File: src/rtl/score_accumulator.sv
`timescale 1ns/1ps
// -----------------------------------------------------------------------------
// score_accumulator
//
// Game-score engine between the hit-detect logic and the score display drawer.
// Rising edges on each hit-event line add that source's point weight, a rising
// edge on the penalty line removes penalty_pts, and the result is clamped to
// 0..SCORE_MAX. The binary score is converted serially (double-dabble) to BCD
// for the HUD / 7-segment path.
//
// Ports
//   clk            system clock
//   reset          synchronous, active-high reset
//   clear          synchronous score clear (new game), level sensitive
//   event_in       hit levels, one per point source
//   penalty_in     penalty hit level
//   penalty_pts    points removed per penalty edge
//   score          binary score
//   score_bcd      BCD score, digit 0 ([3:0]) = units
//   bcd_valid      score_bcd matches score
//   score_changed  one-cycle pulse after the score register changed value
//   saturated      score == SCORE_MAX
//   armed          events are being counted
//
// BCD converter states
//   state | meaning
//   IDLE  | score_bcd up to date, waiting for a score change
//   LOAD  | capture the current score into the shift register
//   SHIFT | SCORE_W add-3-then-shift iterations
//   DONE  | publish result, or restart if the score moved meanwhile
// -----------------------------------------------------------------------------
module score_accumulator #(
    parameter int                        NUM_SRC    = 4,
    parameter int                        PTS_W      = 4,
    parameter logic [NUM_SRC*PTS_W-1:0]  SRC_POINTS = {4'd8, 4'd4, 4'd2, 4'd1},
    parameter int                        SCORE_W    = 14,
    parameter int                        SCORE_MAX  = 9999,
    parameter int                        DIGITS     = 4,
    parameter int                        ARM_CYCLES = 2
) (
    input  logic                  clk,
    input  logic                  reset,
    input  logic                  clear,
    input  logic [NUM_SRC-1:0]    event_in,
    input  logic                  penalty_in,
    input  logic [PTS_W-1:0]      penalty_pts,
    output logic [SCORE_W-1:0]    score,
    output logic [4*DIGITS-1:0]   score_bcd,
    output logic                  bcd_valid,
    output logic                  score_changed,
    output logic                  saturated,
    output logic                  armed
);

    // Wide enough that score + all weights - penalty never wraps; MSB is sign.
    localparam int NEXT_W = SCORE_W + PTS_W + $clog2(NUM_SRC) + 1;
    localparam int ARM_W  = (ARM_CYCLES < 1) ? 1 : $clog2(ARM_CYCLES + 1);
    localparam int CNT_W  = $clog2(SCORE_W + 1);
    localparam int SH_W   = 4*DIGITS + SCORE_W;

    typedef enum logic [1:0] {
        IDLE  = 2'd0,
        LOAD  = 2'd1,
        SHIFT = 2'd2,
        DONE  = 2'd3
    } bcdState_t;

    // ------------------------------------------------------------------
    // Edge detection
    // ------------------------------------------------------------------
    logic [NUM_SRC-1:0] prevEvt;
    logic               prevPen;
    logic [NUM_SRC-1:0] evtRise;
    logic               penRise;

    // Edge registers follow the inputs even in reset, so a level held
    // through reset release never looks like a fresh hit.
    always_ff @(posedge clk) begin
        prevEvt <= event_in;
        prevPen <= penalty_in;
    end

    assign evtRise = event_in & ~prevEvt;
    assign penRise = penalty_in & ~prevPen;

    // ------------------------------------------------------------------
    // Arming
    // ------------------------------------------------------------------
    logic [ARM_W-1:0] armCnt;

    always_ff @(posedge clk) begin
        if (reset) begin
            armCnt <= '0;
            armed  <= 1'b0;
        end else if (!armed) begin
            armCnt <= armCnt + ARM_W'(1);
            armed  <= (({1'b0, armCnt} + (ARM_W+1)'(1)) >= (ARM_W+1)'(ARM_CYCLES));
        end
    end

    // ------------------------------------------------------------------
    // Score arithmetic
    // ------------------------------------------------------------------
    logic [NEXT_W-1:0]  addSum;
    logic [NEXT_W-1:0]  subVal;
    logic [NEXT_W-1:0]  nextRaw;
    logic [SCORE_W-1:0] nextClamped;
    logic               scoreWillChange;

    always_comb begin
        addSum = '0;
        for (int i = 0; i < NUM_SRC; i++) begin
            if (evtRise[i]) begin
                addSum = addSum + NEXT_W'(SRC_POINTS[i*PTS_W +: PTS_W]);
            end
        end
        subVal  = penRise ? NEXT_W'(penalty_pts) : '0;
        nextRaw = NEXT_W'(score) + addSum - subVal;

        if (nextRaw[NEXT_W-1]) begin
            nextClamped = '0;
        end else if (nextRaw > NEXT_W'(SCORE_MAX)) begin
            nextClamped = SCORE_W'(SCORE_MAX);
        end else begin
            nextClamped = nextRaw[SCORE_W-1:0];
        end
    end

    always_comb begin
        scoreWillChange = 1'b0;
        if (clear) begin
            scoreWillChange = (score != '0);
        end else if (armed) begin
            scoreWillChange = (nextClamped != score);
        end
    end

    always_ff @(posedge clk) begin
        if (reset) begin
            score         <= '0;
            score_changed <= 1'b0;
        end else if (clear) begin
            score         <= '0;
            score_changed <= scoreWillChange;
        end else if (armed) begin
            score         <= nextClamped;
            score_changed <= scoreWillChange;
        end else begin
            score_changed <= 1'b0;
        end
    end

    assign saturated = (score == SCORE_W'(SCORE_MAX));

    // ------------------------------------------------------------------
    // BCD converter
    // ------------------------------------------------------------------
    bcdState_t           state;
    bcdState_t           nextState;
    logic                pending;
    logic [SCORE_W-1:0]  binSh;
    logic [4*DIGITS-1:0] bcdSh;
    logic [CNT_W-1:0]    bitCnt;
    logic [SH_W-1:0]     shiftNext;
    logic                loadEn;
    logic                shiftEn;
    logic                writeEn;
    logic                restart;

    function automatic logic [4*DIGITS-1:0] dabble(input logic [4*DIGITS-1:0] v);
        logic [4*DIGITS-1:0] r;
        r = v;
        for (int d = 0; d < DIGITS; d++) begin
            if (r[4*d +: 4] >= 4'd5) begin
                r[4*d +: 4] = r[4*d +: 4] + 4'd3;
            end
        end
        return r;
    endfunction

    assign shiftNext = {dabble(bcdSh), binSh} << 1;

    always_ff @(posedge clk) begin
        if (reset) begin
            state <= IDLE;
        end else begin
            state <= nextState;
        end
    end

    always_comb begin
        nextState = state;
        loadEn    = 1'b0;
        shiftEn   = 1'b0;
        writeEn   = 1'b0;
        // A change seen while sitting in DONE is as stale as a pending one.
        restart   = pending | score_changed;
        case (state)
            IDLE: begin
                if (score_changed) begin
                    nextState = LOAD;
                end
            end
            LOAD: begin
                loadEn    = 1'b1;
                nextState = SHIFT;
            end
            SHIFT: begin
                shiftEn = 1'b1;
                if (bitCnt == CNT_W'(1)) begin
                    nextState = DONE;
                end
            end
            DONE: begin
                if (restart) begin
                    nextState = LOAD;
                end else begin
                    writeEn   = 1'b1;
                    nextState = IDLE;
                end
            end
            default: nextState = IDLE;
        endcase
    end

    always_ff @(posedge clk) begin
        if (reset) begin
            score_bcd <= '0;
            bcd_valid <= 1'b1;
            pending   <= 1'b0;
            binSh     <= '0;
            bcdSh     <= '0;
            bitCnt    <= '0;
        end else begin
            // Invalidate on the same edge the score moves, so bcd_valid never
            // claims a match against the new value.
            if (scoreWillChange) begin
                bcd_valid <= 1'b0;
            end else if (writeEn) begin
                bcd_valid <= 1'b1;
            end

            if (writeEn) begin
                score_bcd <= bcdSh;
            end

            if (state == DONE) begin
                pending <= 1'b0;
            end else if (score_changed && (state != IDLE)) begin
                pending <= 1'b1;
            end

            if (loadEn) begin
                binSh  <= score;
                bcdSh  <= '0;
                bitCnt <= CNT_W'(SCORE_W);
            end else if (shiftEn) begin
                bcdSh  <= shiftNext[SH_W-1:SCORE_W];
                binSh  <= shiftNext[SCORE_W-1:0];
                bitCnt <= bitCnt - CNT_W'(1);
            end
        end
    end

endmodule

File: config.mk
export PLATFORM = asap7
export DESIGN_NAME = score_accumulator
export DESIGN_NICKNAME = d
export VERILOG_FILES = /design/src/rtl/score_accumulator.sv
export SDC_FILE = /design/constraint.sdc
export NUM_CORES = 1
export LEC_CHECK = 0
export ABC_AREA = 1
export BUFFER_PORTS_ARGS = -buffer_cell BUFx2_ASAP7_75t_R
export CORE_MARGIN = 1.5
export CORE_UTILIZATION = 32
export CORNER = WC
export DETAILED_ROUTE_END_ITERATION = 10
export HOLD_SLACK_MARGIN = 5.0
export PLACE_DENSITY = 0.46
export SLEW_MARGIN = 20
export SYNTH_ARGS = -nofsm -noshare
export SYNTH_HDL_FRONTEND = slang
export SYNTH_SLANG_ARGS = --single-unit
File: constraint.sdc
# times in ps, capacitances in fF
create_clock -name clk -period 1125 [get_ports clk]
set_clock_uncertainty 15 [all_clocks]
set_input_delay 56.25 -clock clk [delete_from_list [all_inputs] [get_ports clk]]
set_output_delay 56.25 -clock clk [all_outputs]
set_load 0.5 [all_outputs]
File: asap7_excerpts/config.mk
# From asap7/config.mk (excerpt)
# The design's config.mk overrides what is set with ?=.
export DONT_USE_CELLS          = *x1p*_ASAP7* *xp*_ASAP7*
export DONT_USE_CELLS          += SDF* ICG*
export PLACE_DENSITY ?= 0.60
export MIN_ROUTING_LAYER       ?= M2
export MIN_CLK_ROUTING_LAYER   ?= M4
export MAX_ROUTING_LAYER       ?= M7
File: asap7_excerpts/tech.lef
# From asap7/lef/asap7_tech_1x_201209.lef (excerpt)
LAYER M1
  TYPE ROUTING ;
  DIRECTION VERTICAL ;
  PITCH 0.036 ;
  WIDTH 0.018 ;
END M1
LAYER M2
  TYPE ROUTING ;
  DIRECTION HORIZONTAL ;
  WIDTH 0.018 ;
  PITCH 0.045 0.036 ;
END M2
LAYER M3
  TYPE ROUTING ;
  DIRECTION VERTICAL ;
  PITCH 0.036 ;
  WIDTH 0.018 ;
END M3
LAYER M4
  TYPE ROUTING ;
  DIRECTION HORIZONTAL ;
  PITCH 0.048 ;
  WIDTH 0.024 ;
END M4
LAYER M5
  TYPE ROUTING ;
  DIRECTION VERTICAL ;
  PITCH 0.048 ;
  WIDTH 0.024 ;
END M5
LAYER M6
  TYPE ROUTING ;
  DIRECTION HORIZONTAL ;
  PITCH 0.064 ;
  WIDTH 0.032 ;
END M6
LAYER M7
  TYPE ROUTING ;
  DIRECTION VERTICAL ;
  PITCH 0.064 ;
  WIDTH 0.032 ;
  TYPE ROUTING ;
  DIRECTION VERTICAL ;
END M7
# From asap7/lef/asap7sc7p5t_28_R_1x_220121a.lef (excerpt)
SITE asap7sc7p5t
  CLASS CORE ;
  SIZE 0.054 BY 0.270 ;
END asap7sc7p5t
File: asap7_excerpts/setRC.tcl
# From asap7/setRC.tcl (excerpt)
# Resistance in kohm and capacitance in fF, per um of wire. Final timing uses extracted values instead.
set_layer_rc -layer M2 -resistance 4.62311E-02 -capacitance 1.84542E-01
set_layer_rc -layer M3 -resistance 3.63251E-02 -capacitance 1.53955E-01
set_layer_rc -layer M4 -resistance 2.03083E-02 -capacitance 1.89434E-01
set_layer_rc -layer M5 -resistance 1.93005E-02 -capacitance 1.71593E-01
set_layer_rc -layer M6 -resistance 1.18619E-02 -capacitance 1.76146E-01
set_layer_rc -layer M7 -resistance 1.25311E-02 -capacitance 1.47030E-01
set_wire_rc -signal -resistance 3.23151E-02 -capacitance 1.73323E-01
set_wire_rc -clock -resistance 5.13971E-02 -capacitance 1.44549E-01
File: asap7_excerpts/cells.lib
/* Excerpt of the cell library that the flow read, with its values unchanged. It holds, for a
   selection of cell families, the type with the most instances after synthesis of the first run. It
   also covers part of the worst setup path after layout of the first run. Delay tables are given
   for some arcs of that path. Of an arc's conditions, only those that set its delay on the path are
   kept. Further tables are examples, with their first few index points only. Units and nominal
   conditions, the same in each file, are given once. Everything else is left out. */
/* asap7/lib/NLDM/asap7sc7p5t_AO_RVT_SS_nldm_211120.lib.gz */
library (asap7sc7p5t_AO_RVT_SS_nldm_211120) {
  delay_model : table_lookup;
  capacitive_load_unit (1,ff);
  leakage_power_unit : "1pW";
  time_unit : "1ps";
  voltage_unit : "1V";
  nom_temperature : 100;
  nom_voltage : 0.63;
  operating_conditions (PVT_0P63V_100C) {
    process : 1;
    temperature : 100;
    voltage : 0.63;
  }
  lu_table_template (delay_template_7x7_x1) {
    variable_1 : input_net_transition;
    variable_2 : total_output_net_capacitance;
  }
  cell (AO21x1_ASAP7_75t_R) {
    area : 0.08748;
    leakage_power () {
      value : 1595.57;
    }
    pin (Y) {
      direction : output;
      function : "(A1 * A2) + (B)";
    }
    pin (A1) {
      direction : input;
      capacitance : 0.514506;
      rise_capacitance : 0.514506;
      fall_capacitance : 0.50706;
    }
    pin (A2) {
      direction : input;
      capacitance : 0.528252;
      rise_capacitance : 0.528014;
      fall_capacitance : 0.528252;
    }
    pin (B) {
      direction : input;
      capacitance : 0.529141;
      rise_capacitance : 0.525341;
      fall_capacitance : 0.529141;
    }
  }
  cell (AOI21x1_ASAP7_75t_R) {
    area : 0.11664;
    pin (Y) {
      direction : output;
      function : "(!A1 * !B) + (!A2 * !B)";
      timing () {
        related_pin : "A2";
        timing_sense : negative_unate;
        timing_type : combinational;
        cell_fall (delay_template_7x7_x1) {
          index_1 ("5, 10, 20, 40, 80, 160, 320");
          index_2 ("0.36, 0.72, 1.44, 2.88, 5.76, 11.52, 23.04");
          values ( \
            "9.17228, 10.7989, 14.006, 20.3367, 32.9258, 58.0341, 108.189", \
            "10.5141, 12.1533, 15.3691, 21.7282, 34.3128, 59.4333, 109.574", \
            "12.8582, 14.7071, 18.0327, 24.4116, 37.0325, 62.1217, 112.219", \
            "16.4604, 18.6395, 22.541, 29.6529, 42.3561, 67.3066, 117.723", \
            "21.5378, 24.4208, 29.4276, 37.9724, 52.5828, 78.2096, 128.611", \
            "28.1903, 32.1549, 38.9554, 50.2978, 68.5591, 98.1396, 150.36", \
            "37.0893, 42.5144, 51.7831, 67.3349, 91.6053, 128.979, 189.995" \
          );
        }
      }
    }
    pin (A1) {
      direction : input;
      capacitance : 1.02945;
      rise_capacitance : 1.02081;
      fall_capacitance : 1.02945;
    }
    pin (A2) {
      direction : input;
      capacitance : 0.885352;
      rise_capacitance : 0.885352;
      fall_capacitance : 0.883103;
    }
    pin (B) {
      direction : input;
      capacitance : 1.06635;
      rise_capacitance : 1.06635;
      fall_capacitance : 1.06424;
    }
  }
}
/* asap7/lib/NLDM/asap7sc7p5t_INVBUF_RVT_SS_nldm_220122.lib.gz */
library (asap7sc7p5t_INVBUF_RVT_SS_nldm_211120) {
  cell (INVx1_ASAP7_75t_R) {
    area : 0.04374;
    leakage_power () {
      value : 707.158;
    }
    pin (Y) {
      direction : output;
      function : "!A";
    }
    pin (A) {
      direction : input;
      capacitance : 0.578766;
      rise_capacitance : 0.578766;
      fall_capacitance : 0.578112;
    }
  }
}
/* asap7/lib/NLDM/asap7sc7p5t_OA_RVT_SS_nldm_211120.lib.gz */
library (asap7sc7p5t_OA_RVT_SS_nldm_211120) {
  cell (OA21x2_ASAP7_75t_R) {
    area : 0.10206;
    leakage_power () {
      value : 2495.68;
    }
    pin (Y) {
      direction : output;
      function : "(A1 * B) + (A2 * B)";
    }
    pin (A1) {
      direction : input;
      capacitance : 0.513005;
      rise_capacitance : 0.508331;
      fall_capacitance : 0.513005;
    }
    pin (A2) {
      direction : input;
      capacitance : 0.542924;
      rise_capacitance : 0.542924;
      fall_capacitance : 0.542145;
    }
    pin (B) {
      direction : input;
      capacitance : 0.531608;
      rise_capacitance : 0.531608;
      fall_capacitance : 0.525547;
    }
  }
}
/* asap7/lib/NLDM/asap7sc7p5t_SEQ_RVT_SS_nldm_220123.lib */
library (asap7sc7p5t_SEQ_RVT_SS_nldm_220123) {
  power_lut_template (passive_power_template_7x1) {
    variable_1 : input_transition_time;
  }
  cell (DFFHQNx1_ASAP7_75t_R) {
    area : 0.2916;
    leakage_power () {
      value : 3148.24;
    }
    pin (QN) {
      direction : output;
      function : "IQN";
    }
    pin (CLK) {
      direction : input;
      capacitance : 0.446638;
      rise_capacitance : 0.446567;
      fall_capacitance : 0.446638;
      internal_power () {
        when : "(!D * !QN)";
        fall_power (passive_power_template_7x1) {
          index_1 ("5, 10");
          values ( \
            "0.451302, 0.449199" \
          );
        }
      }
    }
    pin (D) {
      direction : input;
      capacitance : 0.524726;
      rise_capacitance : 0.524726;
      fall_capacitance : 0.518657;
    }
    ff (IQN,IQNN) {
      clocked_on : "CLK";
      next_state : "!D";
    }
  }
}
/* asap7/lib/NLDM/asap7sc7p5t_SIMPLE_RVT_SS_nldm_211120.lib.gz */
library (asap7sc7p5t_SIMPLE_RVT_SS_nldm_211120) {
  lu_table_template (delay_template_7x7_x1) {
    variable_1 : input_net_transition;
    variable_2 : total_output_net_capacitance;
  }
  cell (AND2x2_ASAP7_75t_R) {
    area : 0.08748;
    pin (Y) {
      direction : output;
      function : "(A * B)";
      timing () {
        related_pin : "A";
        timing_sense : positive_unate;
        timing_type : combinational;
        cell_rise (delay_template_7x7_x1) {
          index_1 ("5, 10, 20, 40, 80, 160, 320");
          index_2 ("1.44, 2.88, 5.76, 11.52, 23.04, 46.08, 92.16");
          values ( \
            "28.3316, 34.0124, 44.018, 62.8871, 99.9702, 173.82, 321.398", \
            "29.7593, 35.4373, 45.4499, 64.3206, 101.411, 175.287, 322.839", \
            "32.3821, 38.0424, 48.0519, 66.9258, 104.02, 177.899, 325.455", \
            "37.2507, 42.8406, 52.8431, 71.8235, 108.918, 182.801, 330.359", \
            "44.7784, 50.621, 60.8046, 79.8156, 116.901, 190.783, 338.347", \
            "55.4536, 61.563, 71.9783, 91.0546, 128.687, 202.33, 349.725", \
            "69.5772, 76.2501, 87.1494, 106.332, 143.554, 217.55, 365.145" \
          );
        }
      }
    }
    pin (A) {
      direction : input;
      capacitance : 0.447496;
      rise_capacitance : 0.447496;
      fall_capacitance : 0.437154;
    }
    pin (B) {
      direction : input;
      capacitance : 0.490388;
      rise_capacitance : 0.489888;
      fall_capacitance : 0.490388;
    }
  }
  cell (XOR2x2_ASAP7_75t_R) {
    area : 0.16038;
    pin (Y) {
      direction : output;
      function : "(A * !B) + (!A * B)";
      timing () {
        related_pin : "A";
        timing_sense : positive_unate;
        timing_type : combinational;
        when : "!B";
        cell_fall (delay_template_7x7_x1) {
          index_1 ("5, 10, 20, 40, 80, 160, 320");
          index_2 ("1.44, 2.88, 5.76, 11.52, 23.04, 46.08, 92.16");
          values ( \
            "39.8352, 45.4082, 54.4166, 69.8652, 98.5067, 154.591, 266.287", \
            "41.1186, 46.6898, 55.6935, 71.1532, 99.8011, 155.88, 267.567", \
            "43.9556, 49.5256, 58.5288, 73.9917, 102.651, 158.723, 270.423", \
            "50.4115, 55.9178, 64.9187, 80.3782, 109.038, 165.118, 276.803", \
            "61.8452, 67.5368, 76.4102, 91.9969, 120.786, 176.875, 288.549", \
            "77.5574, 83.5765, 93.1046, 109.014, 137.993, 194.148, 305.75", \
            "98.5988, 105.341, 115.534, 132.032, 161.177, 217.725, 329.271" \
          );
        }
      }
    }
    pin (A) {
      direction : input;
      capacitance : 0.847255;
      rise_capacitance : 0.783507;
      fall_capacitance : 0.847255;
    }
    pin (B) {
      direction : input;
      capacitance : 0.901156;
      rise_capacitance : 0.901156;
      fall_capacitance : 0.893152;
    }
  }
}
[Word level (Yosys, flattened, before mapping)]
Cells that the tools add are included.
Operators by class
  $add $sub $neg: 12
  order comparisons: 6
  equal/unequal tests: 8
  multiplexer cells: 30
  bitwise logic cells: 5
  reduce and logical (&&, ||, !) cells: 10
Operators by type and width (count)
  2-to-1 mux 21 bit: 3
  2-to-1 mux 14 bit: 4
  2-to-1 mux 4 bit: 6
  adder 14 x 21 -> 21 bit: 1
  adder 21 x 2 -> 21 bit (second input constant): 1
  adder 21 x 3 -> 21 bit (second input constant): 1
  adder 21 x 4 -> 21 bit (second input constant): 1
  > comparator 21 x 14 -> 1 bit (second input constant): 1
  subtractor 21 x 4 -> 21 bit: 1
  greater-or-equal comparator 4 x 3 -> 1 bit (second input constant): 4
  == test 14 bit (second input constant): 1
  inequality test 14 bit: 1
  nonzero test 14 bit: 1
  2-to-1 mux 1 bit: 13
  adder 4 x 2 -> 4 bit (second input constant): 3
  one-hot mux 2 bit (4 select lines): 1
  nonzero test 2 bit: 3
  OR reduction 2 bit: 3
  bitwise AND 4 bit: 1
  == test 2 bit (second input constant): 2
  == test 4 x 1 -> 1 bit (second input constant): 1
  2-to-1 mux 2 bit: 2
  inequality test 2 bit (second input constant): 2
  NOT 4 bit: 1
  other kinds (13): 13
Storage, ports and cells
  bits in registers: 77
  bits of input ports: 12
  output and inout bits: 34
  logic and storage cells: 85

[Longest topological paths before layout]
Gate-level depths: netlist of the first run.
  depth in word-level cells: 19
  mapped depth: 26
  mapped depth without buffers: 25

[Worst setup path after synthesis of the first run]
Ideal clock, no wire load.
  kind: register -> register
  start point: register prevPen
  end point: register score_changed
  setup time: 27.6 ps
  arrival time: 964.8 ps
  required time: 1082.4 ps
  setup slack: 117.6 ps
  stages on the path, launching flop included: 25
  path buffers: 1
  clock period less this slack: 1007.4 ps
  cell sequence: DFFHQNx1 > AND2x2 > NAND2x1 > FAx1 > FAx1 > INVx1 > NOR3x1 > INVx1 > NAND2x1 > AOI21x1 > NOR2x1 > INVx2 > OAI21x1 > XNOR2x2 > AOI21x1 > NAND2x1 > AOI21x1 > BUFx6f > AOI21x1 > XOR2x2 > NOR2x1 > NAND3x1 > NOR2x1 > OAI21x1 > AND2x4
Between the ends
  cells in the longest elaborated chain, start to end: 12
RTL lines
  from (decl): RTL line 72  | logic prevPen;
  from (signal assigned): RTL line 80  | prevPen <= penalty_in;
  NOT 1 bit (*): RTL line 84  | assign penRise = penalty_in & ~prevPen;
  bitwise AND 1 bit (*): RTL line 84
  2-to-1 mux 4 bit (*): RTL line 117  | subVal = penRise ? NEXT_W'(penalty_pts) : '0;
  subtractor 21 x 4 -> 21 bit (*): RTL line 118  | nextRaw = NEXT_W'(score) + addSum - subVal;
  > comparator 21 x 14 -> 1 bit: RTL line 122  | end else if (nextRaw > NEXT_W'(SCORE_MAX)) begin
  2-to-1 mux 14 bit: RTL line 122
  2-to-1 mux 14 bit (*): RTL line 120  | if (nextRaw[NEXT_W-1]) begin
  inequality test 14 bit (*): RTL line 134  | scoreWillChange = (nextClamped != score);
  2-to-1 mux 1 bit (*): RTL line 133  | end else if (armed) begin
  2-to-1 mux 1 bit (*): RTL line 131  | if (clear) begin
  2-to-1 mux 1 bit: RTL line 145  | end else if (armed) begin
  2-to-1 mux 1 bit (*): RTL line 142  | end else if (clear) begin
  to (signal assigned): RTL line 144  | score_changed <= scoreWillChange;
  to (signal assigned): RTL line 147  | score_changed <= scoreWillChange;
  to (decl): RTL line 50  | output logic score_changed,
Every way passes the cells marked *; elsewhere a longest branch is shown, timed or not.
A chain may end at the register's enable or synchronous reset.

[Final worst setup path of the first run]
Ends and elaborated chain as after synthesis.

[The excerpt's cells in the synthesized netlist of the first run]
Instances and area
  INVx1: count 105, area 4.593 µm²
  DFFHQNx1: count 77, area 22.453 µm²
  OA21x2: count 56, area 5.715 µm²
  AO21x1: count 39, area 3.412 µm²
  XOR2x2: count 34, area 5.453 µm²
  AND2x2: count 33, area 2.887 µm²
  AOI21x1: count 28, area 3.266 µm²
  other types (30): count 236, area 24.655 µm²
  total: count 608, area 72.433 µm²

[Slew, load and delay along the final worst setup path of the first run]
With extracted wires. A load is pins plus wire; the timer also models wire resistance, so a delay can differ from the table's value at that load.
Start of the path
  kind: register -> register
  clock arrival at the launching flip-flop: 95.7 ps
Arcs
  DFFHQNx1: arc CLK to QN, edges rise to rise, input wire delay 0.0 ps, slew at the input 41.3 ps, fanout 4, output load 4.25 fF, arc delay 111.5 ps
  AND2x2: arc A to Y, edges rise to rise, input wire delay 0.3 ps, slew at the input 79.5 ps, fanout 3, output load 3.21 fF, arc delay 51.6 ps
  NAND2x1: arc B to Y, edges rise to fall, input wire delay 0.2 ps, slew at the input 32.3 ps, fanout 1, output load 1.53 fF, arc delay 21.0 ps
  FAx1: arc CI to CON, edges fall to rise, input wire delay 0.2 ps, slew at the input 23.8 ps, fanout 2, output load 2.54 fF, arc delay 56.9 ps
  FAx1: arc CON to SN, edges rise to fall, input wire delay 0.0 ps, slew at the input 105.6 ps, fanout 1, output load 0.62 fF, arc delay 34.0 ps
  BUFx3: arc A to Y, edges fall to fall, input wire delay 0.0 ps, slew at the input 47.0 ps, fanout 2, output load 2.12 fF, arc delay 40.4 ps
  FAx1: arc CI to CON, edges fall to rise, input wire delay 0.1 ps, slew at the input 15.7 ps, fanout 1, output load 0.65 fF, arc delay 29.9 ps
  INVx1: arc A to Y, edges rise to fall, input wire delay 0.0 ps, slew at the input 55.4 ps, fanout 2, output load 2.28 fF, arc delay 32.4 ps
  NOR3x1: arc C to Y, edges fall to rise, input wire delay 0.2 ps, slew at the input 36.3 ps, fanout 2, output load 1.76 fF, arc delay 32.0 ps
  INVx1: arc A to Y, edges rise to fall, input wire delay 0.1 ps, slew at the input 40.8 ps, fanout 1, output load 0.98 fF, arc delay 20.1 ps
  NAND2x1: arc B to Y, edges fall to rise, input wire delay 0.1 ps, slew at the input 20.3 ps, fanout 2, output load 1.99 fF, arc delay 26.0 ps
  AOI21x1: arc A2 to Y, edges rise to fall, input wire delay 0.2 ps, slew at the input 41.6 ps, fanout 2, output load 2.09 fF, arc delay 26.0 ps
  [3 not listed]
  XNOR2x2: arc B to Y, edges rise to fall, input wire delay 0.0 ps, slew at the input 36.2 ps, fanout 3, output load 2.65 fF, arc delay 65.0 ps
  AOI21x1: arc B to Y, edges fall to rise, input wire delay 0.2 ps, slew at the input 25.1 ps, fanout 1, output load 0.96 fF, arc delay 22.4 ps
  NAND2x1: arc B to Y, edges rise to fall, input wire delay 0.0 ps, slew at the input 27.9 ps, fanout 1, output load 1.00 fF, arc delay 16.8 ps
  AOI21x1: arc A2 to Y, edges fall to rise, input wire delay 0.1 ps, slew at the input 18.1 ps, fanout 13, output load 13.95 fF, arc delay 100.8 ps
  NAND2x1: arc B to Y, edges rise to fall, input wire delay 3.1 ps, slew at the input 214.9 ps, fanout 2, output load 1.93 fF, arc delay 47.1 ps
  XOR2x2: arc A to Y, edges fall to fall, input wire delay 0.2 ps, slew at the input 62.6 ps, fanout 1, output load 0.97 fF, arc delay 55.0 ps
  NAND2x1: arc A to Y, edges fall to rise, input wire delay 0.1 ps, slew at the input 17.1 ps, fanout 1, output load 0.99 fF, arc delay 21.1 ps
  NOR2x1: arc B to Y, edges rise to fall, input wire delay 0.0 ps, slew at the input 24.9 ps, fanout 1, output load 0.95 fF, arc delay 18.0 ps
  NAND2x1: arc A to Y, edges fall to rise, input wire delay 0.1 ps, slew at the input 22.1 ps, fanout 1, output load 0.99 fF, arc delay 22.8 ps
  NOR2x1: arc B to Y, edges rise to fall, input wire delay 0.1 ps, slew at the input 25.8 ps, fanout 1, output load 0.99 fF, arc delay 18.5 ps
  OAI21x1: arc A2 to Y, edges fall to rise, input wire delay 0.1 ps, slew at the input 21.8 ps, fanout 2, output load 1.93 fF, arc delay 27.1 ps
  AND2x4: arc B to Y, edges rise to rise, input wire delay 0.1 ps, slew at the input 69.5 ps, fanout 1, output load 0.64 fF, arc delay 39.9 ps
At the end point
  arrival time: 1095.0 ps
  required time: 1185.1 ps
  setup slack: 90.1 ps

==> results of run 1 <==
cells by family (layout without fill, tap and decap cells):
logic type,Yosys count,after routing,synth area share [%]
AOI/OAI and AO/OA,179,179,26.6
buffers and inverters,156,197,11.7
and+or+nand+nor,154,154,21.1
DFF,77,77,31.0
xor gates and xnor gates,37,37,8.21
adders and majority gates,5,5,1.31
per-layer routing:
metal / vias up / share of wire [%] / global-route usage (%)
M7: - / 0 / 0
M6: 0 / 0 / 0
M5: 0 / 2.1 / 1.41
M4: 42 / 4.9 / 1.48
M3: 170 / 50 / 11.7
M2: 2644 / 43 / 12.6
M1: 2009 / - / -
layout make-up:
type,count,area [um2]
Fill cell,1108,144
Clock buffer,12,1.55
Sequential cell,77,22.5
Tap cell,110,3.21
Clock inverter,4,0.642
Multi-Input combinational cell,375,41.5
Inverter,113,5.10
Timing Repair Buffer,68,4.97
critical path, stage by stage, from the launching register on:
cell and delay, ps:
DFFHQNx1 112, AND2x2 52, NAND2x1 21, FAx1 91, BUFx3 40, FAx1 30, INVx1 32, NOR3x1 32
INVx1 20, NAND2x1 26, AOI21x1 26, NOR2x1 22, INVx2 20, OAI21x1 15, XNOR2x2 65, AOI21x1 22
NAND2x1 17, AOI21x1 101, NAND2x1 47, XOR2x2 55, NAND2x1 21, NOR2x1 18, NAND2x1 23, NOR2x1 18
OAI21x1 27, AND2x4 40
cells in the final DEF (no fill, tap or decap), types with 3 or more instances in the layout:
master | synthesis | layout
OA211x2 | 19 | 19
OR3x1 | 4 | 4
AND3x1 | 18 | 18
DFFHQNx1 | 77 | 77
AOI21x1 | 28 | 28
NOR2x2 | 3 | 3
INVx1 | 105 | 104
NAND2x1 | 39 | 39
AO22x1 | 14 | 14
AND2x2 | 33 | 33
NAND2x2 | 3 | 3
OAI21x1 | 17 | 17
AO221x1 | 4 | 4
AND4x1 | 3 | 3
NOR3x1 | 5 | 5
BUFx4 | 0 | 9
AO21x1 | 39 | 39
AND5x1 | 3 | 3
OA21x2 | 56 | 56
XOR2x2 | 34 | 34
INVx2 | 6 | 7
BUFx2 | 38 | 68
NAND3x1 | 6 | 6
NOR2x1 | 29 | 29
FAx1 | 4 | 4
how the worst min path moves through the flow:
stage	startpoint	endpoint	slack (ps)	cells past startpoint
after floorplan	event_in[0]	prevEvt[0]$_DFF_P_	25	0
after global placement	event_in[1]	prevEvt[1]$_DFF_P_	52	1
after detailed placement	event_in[1]	prevEvt[1]$_DFF_P_	53	1
after CTS	event_in[1]	prevEvt[1]$_DFF_P_	17	4
after global routing	event_in[1]	prevEvt[1]$_DFF_P_	16	4
final	event_in[3]	prevEvt[3]$_DFF_P_	23	4
power by group through the flow:
| stage | Clock (W) | Sequential [W] | Combinational (W) |
|---|---|---|---|
| floorplan | 0 | 0.0000890 | 0.000116 |
| global placement | 0 | 0.0000916 | 0.000123 |
| detailed placement | 0 | 0.0000917 | 0.000124 |
| CTS | 0.0000487 | 0.0000889 | 0.000125 |
| global route | 0.0000507 | 0.0000897 | 0.000132 |
| finish | 0.0000476 | 0.0000888 | 0.000124 |
registers in the layout, summed over array words and instances (netlist names), 2 cells and up:
| register | flops |
|---|---|
| armCnt | 2 |
| state | 2 |
| score_bcd | 16 |
| bitCnt | 4 |
| score | 14 |
| binSh | 14 |
| bcdSh | 16 |
| prevEvt | 4 |
through the flow:
stage / std cells / setup WS [ps]
3_3_place_gp: 722 / 10.0
2_1_floorplan: 608 / 118
6_report: 759 / 90.1
3_5_place_dp: 722 / -1.36
4_1_cts: 759 / 78.5
5_1_grt: 759 / 30.7
timing repair:
item | 4_1_cts | 5_1_grt
endpoints found under the hold margin | 11 | 0
setup buffers | 2 | 0
setup endpoints to repair | 1 | 0
hold buffers | 19 | 0
==> flow_metrics.py, run 1 <==
metrics = {
    "outcome": {
        "status": "finished, final reports clean",
    },
    "final_layout": {
        "finalInstanceArea_um2": 79.4,
        "fin_util_pct": 35.6,
        "drive_above_1_share_pct": 38.5,
        "antenna_cells": 0,
        "fin_nets": 660,
        "area_delta_synth_final_pct": 9.62,
    },
    "synthesis": {
        "ys.flop_type": "DFFHQNx1",
        "synthTopCellsByArea": "DFFHQNx1 (31%), OA21x2 (7.9%), XOR2x2 (7.5%)",
        "yosysTopAreaCell": "DFFHQNx1",
        "ys_warn_count": 1,
        "synthArstFlopShare_pct": 0,
        "ys_top_cells_by_count": "INVx1 (105), DFFHQNx1 (77), OA21x2 (56)",
        "synthesis.nets": 624,
        "ys_types": 37,
        "synth_top_area_share_pct": 31.0,
        "ys_ff_latch": 77,
        "netlist_area_um2": 72.4,
        "ys_seq_area_share_pct": 31.0,
        "syn_area_per_cell_um2": 0.119,
        "synth.most_common_cell": "INVx1",
        "netlist_instances": 608,
    },
    "floorplanning": {
        "die_h_um": 18.0,
        "ios": 46,
        "start_util_pct": 32.5,
        "row_count": 55,
        "fp.coreArea_um2": 223,
        "dieArea_um2": 326,
        "die_w_um": 18.0,
    },
    "global_route": {
        "grt_max_degree": 21,
        "grt_pass1_wl_um": 2350,
        "grt_use_total_pct": 5.61,
        "overflow": 0,
        "grt_pass1_vias": 4737,
    },
    "place": {
        "dp_hpwl_um": 1120,
        "portBuffers": 45,
        "postPlaceCellArea_um2": 75.7,
        "globalplace.congestion": 0.517,
    },
    "setup_path": {
        "regToRegEndpoint": "score_changed$_SDFF_PP0_",
        "reg2regPathDepth": 25,
        "r2r_start": "prevPen$_DFF_P_",
        "start_kind": "register",
        "crit_type": "reg -> reg",
        "crit_end": "score_changed$_SDFF_PP0_",
        "crit_path_end_kind": "register",
        "worstPathRequired_ps": 1185,
        "arrival_ps": 1095,
        "rrSetupSlack_ps": 90,
        "cp_max_fo": 13,
        "cp-startpoint": "prevPen$_DFF_P_",
    },
    "sta": {
        "max-slew-margin-rel_pct": 32.8,
        "setup-violations-final": 0,
        "period_minus_slack_ps": 1035,
        "fmax_mhz": 966,
        "finalHoldViolCount": 0,
        "fin_tns_setup_ps": 0,
        "rsz0062_at_grt": "false",
        "worst_pin_slew_ps": 215,
        "drv_slew": 0,
        "fin_crit_sh_pct": 92.0,
        "whs_ps": 23.1,
    },
    "detailed_routing": {
        "vias": 4865,
        "wirelength_um": 1470,
        "drc": 0,
        "via_per_inst": 6.41,
        "wl_m2_um": 629,
        "wl_per_cell_um": 1.93,
        "ant_nets": 0,
        "wl_m3_um": 734,
        "firstDrtPassIters": 3,
        "wl_m4_um": 72,
        "drtIter0Drc": 90,
    },
    "run": {
        "cap_violations": 0,
    },
    "pwr": {
        "finalPower_w": 0.000260,
        "sw_frac_of_total_pct": 38.5,
        "peakVddDrop_uv": 905,
        "p_clk_share_pct": 18.3,
        "comb_power_share_pct": 47.6,
        "p_per_area_nw_per_um2": 3280,
        "switchingPower_w": 0.000100,
        "intPower_w": 0.000159,
        "p_leak_nw": 999,
        "pwr-share-seq_pct": 34.1,
    },
    "clock_network": {
        "clock_latency_ps": 97,
        "cts_buffer_depth": 2,
        "cts_resized": 0,
        "cts_sinks": 77,
        "h-tree-depth": 3,
        "cts_made_buffers": 9,
        "cts_tree": "done",
        "clockRootBuffer": "BUFx4",
        "clk_pin_slew_worst_paths_ps": 43,
    },
    "min_path": {
        "min_path_type": "in -> reg",
    },
}
Note: power is estimated with default switching activity, not from simulation.
==> inputs of run 2 (changes only) <==
CORE_MARGIN = unset   (was 1.5)
==> run 2 against run 1 <==
Net effect: count of clock-buffer cells in the layout unchanged; largest cell class unchanged; clock power barely moved; sequential power barely moved; via count fell by 0.14%.
==> flow_metrics.py, run 2 (same netlist as run 1, synthesis figures left out) <==
metrics = {
    "final_layout": {
        "finalInstanceArea_um2": 79.8,
        "antenna_cells": 0,
        "fin_cells": 760,
        "area_delta_synth_final_pct": 10.1,
        "final_common_cell": "INVx1",
        "reg_top3": "bcdSh: 16 flops, score_bcd: 16 flops",
        "final_cell_mix": "INVx1 (105), DFFHQNx1 (77), BUFx2 (68)",
        "fin_nets": 661,
        "drive_above_1_share_pct": 38.5,
    },
    "detailed_routing": {
        "via_per_inst": 6.39,
        "wirelength_um": 1440,
        "drc": 0,
        "ant_nets": 0,
        "vias": 4858,
        "drtIter0Drc": 62,
        "firstDrtPassIters": 4,
        "wl_per_cell_um": 1.89,
    },
    "floorplanning": {
        "dieArea_um2": 291,
        "row_count": 55,
        "start_util_pct": 32.5,
        "ios": 46,
        "die_h_um": 17.0,
        "die_w_um": 17.0,
        "fp.coreArea_um2": 223,
    },
    "sta": {
        "fin_crit_sh_pct": 94.2,
        "period_minus_slack_ps": 1060,
        "worst_pin_slew_ps": 212,
        "fin_tns_setup_ps": 0,
        "max-slew-margin-rel_pct": 33.8,
        "rsz0062_at_grt": "false",
        "drv_slew": 0,
        "setup-violations-final": 0,
        "finalHoldViolCount": 0,
        "fmax_mhz": 943,
    },
    "pwr": {
        "sw_frac_of_total_pct": 38.5,
        "p_per_area_nw_per_um2": 3270,
        "p_leak_nw": 1000,
        "comb_power_share_pct": 47.6,
        "intPower_w": 0.000159,
        "peakVddDrop_uv": 795,
        "switchingPower_w": 0.000100,
        "pwr-share-seq_pct": 34.1,
        "p_clk_share_pct": 18.4,
    },
    "outcome": {
        "status": "finished, final reports clean",
    },
    "clock_network": {
        "h-tree-depth": 3,
        "post-cts-setup-buffer-count": 0,
        "clockRootBuffer": "BUFx4",
        "cts_sinks": 77,
        "clk_pin_slew_worst_paths_ps": 45,
        "cts_made_buffers": 9,
        "clock_latency_ps": 97,
        "cts_tree": "done",
        "cts_buffer_depth": 2,
    },
    "setup_path": {
        "start_kind": "register",
        "cp_max_fo": 13,
        "crit_path_end_kind": "register",
        "worstPathRequired_ps": 1186,
        "rrSetupSlack_ps": 65,
        "crit_type": "reg -> reg",
        "arrival_ps": 1122,
    },
    "min_path": {
        "min_path_type": "in -> reg",
    },
    "place": {
        "dp.cells": 725,
        "dp_hpwl_um": 1090,
        "globalplace.congestion": 0.516,
        "postPlaceCellArea_um2": 76.0,
        "portBuffers": 45,
    },
    "run": {
        "cap_violations": 0,
    },
    "global_route": {
        "grt_pass1_wl_um": 2330,
        "grt_pass1_vias": 4774,
        "overflow": 0,
        "grt_max_degree": 20,
        "grt_use_total_pct": 6.31,
    },
}
[run 2: worst paths after layout]
| kind | startpoint | end | cells after the start |
|---|---|---|---|
| worst max-delay path | prevPen$_DFF_P_ | score_changed$_SDFF_PP0_ | 24 |
| worst min-delay path | clear | bcd_valid$_SDFFE_PP1P_ | 5 |
| worst max register to register | prevPen$_DFF_P_ | score_changed$_SDFF_PP0_ | 24 |
| worst min register to register | pending$_SDFFE_PP0P_ | pending$_SDFFE_PP0P_ | 2 |
[run 2: per-layer routing]
metal | GRT usage [%] | wire length, um
M7 | 0 | 0
M6 | 0 | 0
M5 | 1.62 | 32
M4 | 1.62 | 66
M3 | 13.2 | 724
M2 | 14.2 | 612
[run 2: critical path, cell delays in order, from the launching register on]
cell	delay, ps
DFFHQNx1	113
AND2x2	57
NAND2x1	28
FAx1	111
FAx1	54
INVx1	37
NOR3x1	33
INVx1	20
NAND2x1	26
AOI21x1	28
NOR2x1	23
INVx2	20
OAI21x1	15
XNOR2x2	66
AOI21x1	23
NAND2x1	17
AOI21x1	100
NAND2x1	49
XOR2x2	55
NAND2x1	18
NOR2x1	18
NAND2x1	23
NOR2x1	18
OAI21x1	27
AND2x4	40
[run 2: repair_timing]
item / CTS / global route
hold buffers: 19 / 0
endpoints found under the setup margin: 0 / 0
resized for setup: 0 / 0
hold endpoints to repair: 11 / 0
[run 2: power by group through the flow]
stage | registers (W) | clock network [W] | logic [W]
after CTS | 0.0000889 | 0.0000485 | 0.000125
after floorplan | 0.0000890 | 0 | 0.000116
after detailed placement | 0.0000917 | 0 | 0.000124
after global routing | 0.0000897 | 0.0000507 | 0.000132
final | 0.0000888 | 0.0000478 | 0.000124
after global placement | 0.0000917 | 0 | 0.000123
[run 2: per-stage QoR]
stage	setup slack (ps)	total power [W]	hold slack [ps]	utilization, %
after floorplan	118	0.000205	25.2	-
after global placement	85.6	0.000215	52.4	34.0
after detailed placement	68.7	0.000216	52.4	34.1
after CTS	60.0	0.000263	5.11	35.8
after global routing	7.28	0.000272	7.95	35.8
final	64.8	0.000260	8.45	35.8
[run 2: layout make-up]
type / instances / area [um2]
Tap cell: 110 / 3.21
Sequential cell: 77 / 22.5
Clock buffer: 12 / 1.55
Clock inverter: 4 / 0.846
Multi-Input combinational cell: 375 / 41.5
Inverter: 113 / 5.09
Timing Repair Buffer: 69 / 5.15
Fill cell: 1095 / 143
==> inputs of run 3 (changes only) <==
CORE_MARGIN = 1   (was unset)
GPL_ROUTABILITY_DRIVEN = 1   (was unset)
REMOVE_ABC_BUFFERS = 1   (was unset)
==> run 3 against run 2 <==
Net effect: first-iteration DRC count rose by 94%; non-clock buffer count did not move; cell count did not move; highest routed layer unchanged; combinational power barely moved; cell area fell by 0.33%; core utilization fell by 0.12 points; routed wire length fell by 0.21%; worst hold slack improved by 5.8 ps; global-route usage barely moved.
==> flow_metrics.py, run 3 (same netlist as run 1, synthesis figures left out) <==
metrics = {
    "clock_network": {
        "cts_made_buffers": 9,
        "cts_buffer_depth": 2,
        "h-tree-depth": 3,
        "clockRootBuffer": "BUFx4",
        "clk_pin_slew_worst_paths_ps": 36,
        "cts_tree": "done",
        "cts_sinks": 77,
        "clock_latency_ps": 94,
        "cts_resized": 0,
    },
    "floorplanning": {
        "fp.coreArea_um2": 223,
        "die_w_um": 17.0,
        "row_count": 55,
        "dieArea_um2": 291,
        "die_h_um": 17.0,
        "ios": 46,
        "start_util_pct": 32.5,
    },
    "min_path": {
        "hp-start": "clear",
        "min_path_type": "in -> reg",
        "min_path_cells": 5,
        "min_to": "bcd_valid$_SDFFE_PP1P_",
    },
    "setup_path": {
        "max_stage_delay_ps": 110,
        "worstPathRequired_ps": 1184,
        "rrSetupSlack_ps": 77,
        "arrival_ps": 1107,
        "crit_type": "reg -> reg",
        "cp_slowest_cell": "DFFHQNx1",
        "crit_chain": "AND2x2, NAND2x1, FAx1, FAx1, INVx1, NOR3x1, INVx1, NAND2x1, AOI21x1, NOR2x1, INVx2, OAI21x1, XNOR2x2, AOI21x1, NAND2x1, AOI21x1, NAND2x1, XOR2x2, NAND2x1, NOR2x1, NAND2x1, NOR2x1, OAI21x1, AND2x4",
        "cp_max_fo": 13,
        "reg2regPathDepth": 24,
        "start_kind": "register",
        "regToRegEndpoint": "score_changed$_SDFF_PP0_",
        "path_common_cell": "NAND2x1",
        "crit_path_end_kind": "register",
        "r2r_start": "prevPen$_DFF_P_",
    },
    "final_layout": {
        "final_common_cell": "INVx1",
        "fin_cells": 760,
        "fin_nets": 661,
        "drive_above_1_share_pct": 38.5,
        "fill_cells": 1151,
        "reg_top3": "bcdSh: 16 flops, score_bcd: 16 flops",
        "antenna_cells": 0,
        "regArea_um2": 22.5,
        "area_delta_synth_final_pct": 9.76,
        "final_cell_mix": "INVx1 (105), DFFHQNx1 (77), BUFx2 (69)",
        "multi_input_comb_area_um2": 41.5,
    },
    "pwr": {
        "p_per_area_nw_per_um2": 3310,
        "finalPower_w": 0.000263,
        "peakVddDrop_uv": 806,
        "p_leak_nw": 1010,
    },
    "sta": {
        "fin_crit_sh_pct": 93.2,
        "max-slew-margin-rel_pct": 33.6,
        "period_minus_slack_ps": 1048,
        "fmax_mhz": 954,
        "worst_pin_slew_ps": 212,
        "fin_tns_setup_ps": 0,
        "setup-violations-final": 0,
        "finalHoldViolCount": 0,
        "drv_slew": 0,
        "rsz0062_at_grt": "false",
    },
    "place": {
        "dp_hpwl_um": 1080,
        "dp.cells": 724,
        "portBuffers": 45,
        "globalplace.congestion": 0.522,
    },
    "detailed_routing": {
        "wirelength_um": 1430,
        "via_per_inst": 6.42,
        "vias": 4879,
        "firstDrtPassIters": 4,
        "wl_per_cell_um": 1.89,
        "ant_nets": 0,
        "drtIter0Drc": 120,
        "drc": 0,
    },
    "global_route": {
        "grt_pass1_wl_um": 2320,
        "overflow": 0,
        "grt_pass1_vias": 4787,
        "grt_use_total_pct": 6.30,
        "grt_max_degree": 37,
    },
    "outcome": {
        "status": "finished, final reports clean",
    },
    "run": {
        "cap_violations": 0,
    },
}
[run 3: cell count changes in the layout (fill, tap and decap cells not counted)]
cell	previous run	this run
BUFx10	0	2
BUFx2	68	69
BUFx4f	2	1
BUFx6f	1	2
CKINVDCx5p33	1	0
CKINVDCx6p67	1	0
INVx5	1	0
[run 3: what timing repair did]
| item | CTS | global route |
|---|---|---|
| hold endpoints to repair | 10 | 0 |
| hold buffers | 18 | 0 |
| setup buffers | 0 | 0 |
[run 3: area by class of cell]
type                    count  share of cell area (%)
clock buffers              15                    2.55
clock inverters             1                  0.0917
inverters                 113                    6.40
multi-input cells         375                    52.2
flip-flops and latches     77                    28.2
well taps                 110                    4.03
repair buffers             69                    6.51
[run 3: critical path, delay by kind of cell (launching register included)]
family,cells,cell delay [ps]
XOR/XNOR,2,120
buffers and inverters,3,77
AO/OA/AOI/OAI,5,191
flip-flops,1,110
adder cells (fa/ha/maj),2,160
AND/OR/NAND/NOR,12,351
[run 3: per-layer routing]
layer / routed length (um) / track usage [%]
M4: 64 / 1.15
M7: 0 / 0
M2: 594 / 13.8
M3: 736 / 13.5
M5: 38 / 2.11
M6: 0 / 0
[run 3: worst max-delay path by stage]
| stage | from | end | cells past startpoint |
|---|---|---|---|
| 5_1_grt | prevPen$_DFF_P_ | score_changed$_SDFF_PP0_ | 24 |
| 6_report | prevPen$_DFF_P_ | score_changed$_SDFF_PP0_ | 24 |
| 2_1_floorplan | prevPen$_DFF_P_ | score_changed$_SDFF_PP0_ | 24 |
| 4_1_cts | prevPen$_DFF_P_ | score_changed$_SDFF_PP0_ | 24 |
| 3_3_place_gp | prevPen$_DFF_P_ | score_changed$_SDFF_PP0_ | 24 |
| 3_5_place_dp | prevPen$_DFF_P_ | score_changed$_SDFF_PP0_ | 24 |
[run 3: stage by stage]
stage	hold WS (ps)	setup slack [ps]	utilization, %	cell area (um2)
3_5_place_dp	52.4	71.4	34.0	75.8
3_3_place_gp	52.0	83.6	34.0	75.8
2_1_floorplan	25.2	67.2	-	69.0
4_1_cts	10.9	66.4	35.5	79.2
5_1_grt	8.38	12.6	35.7	79.5
6_report	14.2	76.8	35.7	79.5
[run 3: where the power goes]
group	total, W	switching (W)	internal [W]
registers	0.0000889	0.00000856	0.0000802
logic	0.000124	0.0000666	0.0000570
clock network	0.0000496	0.0000226	0.0000269
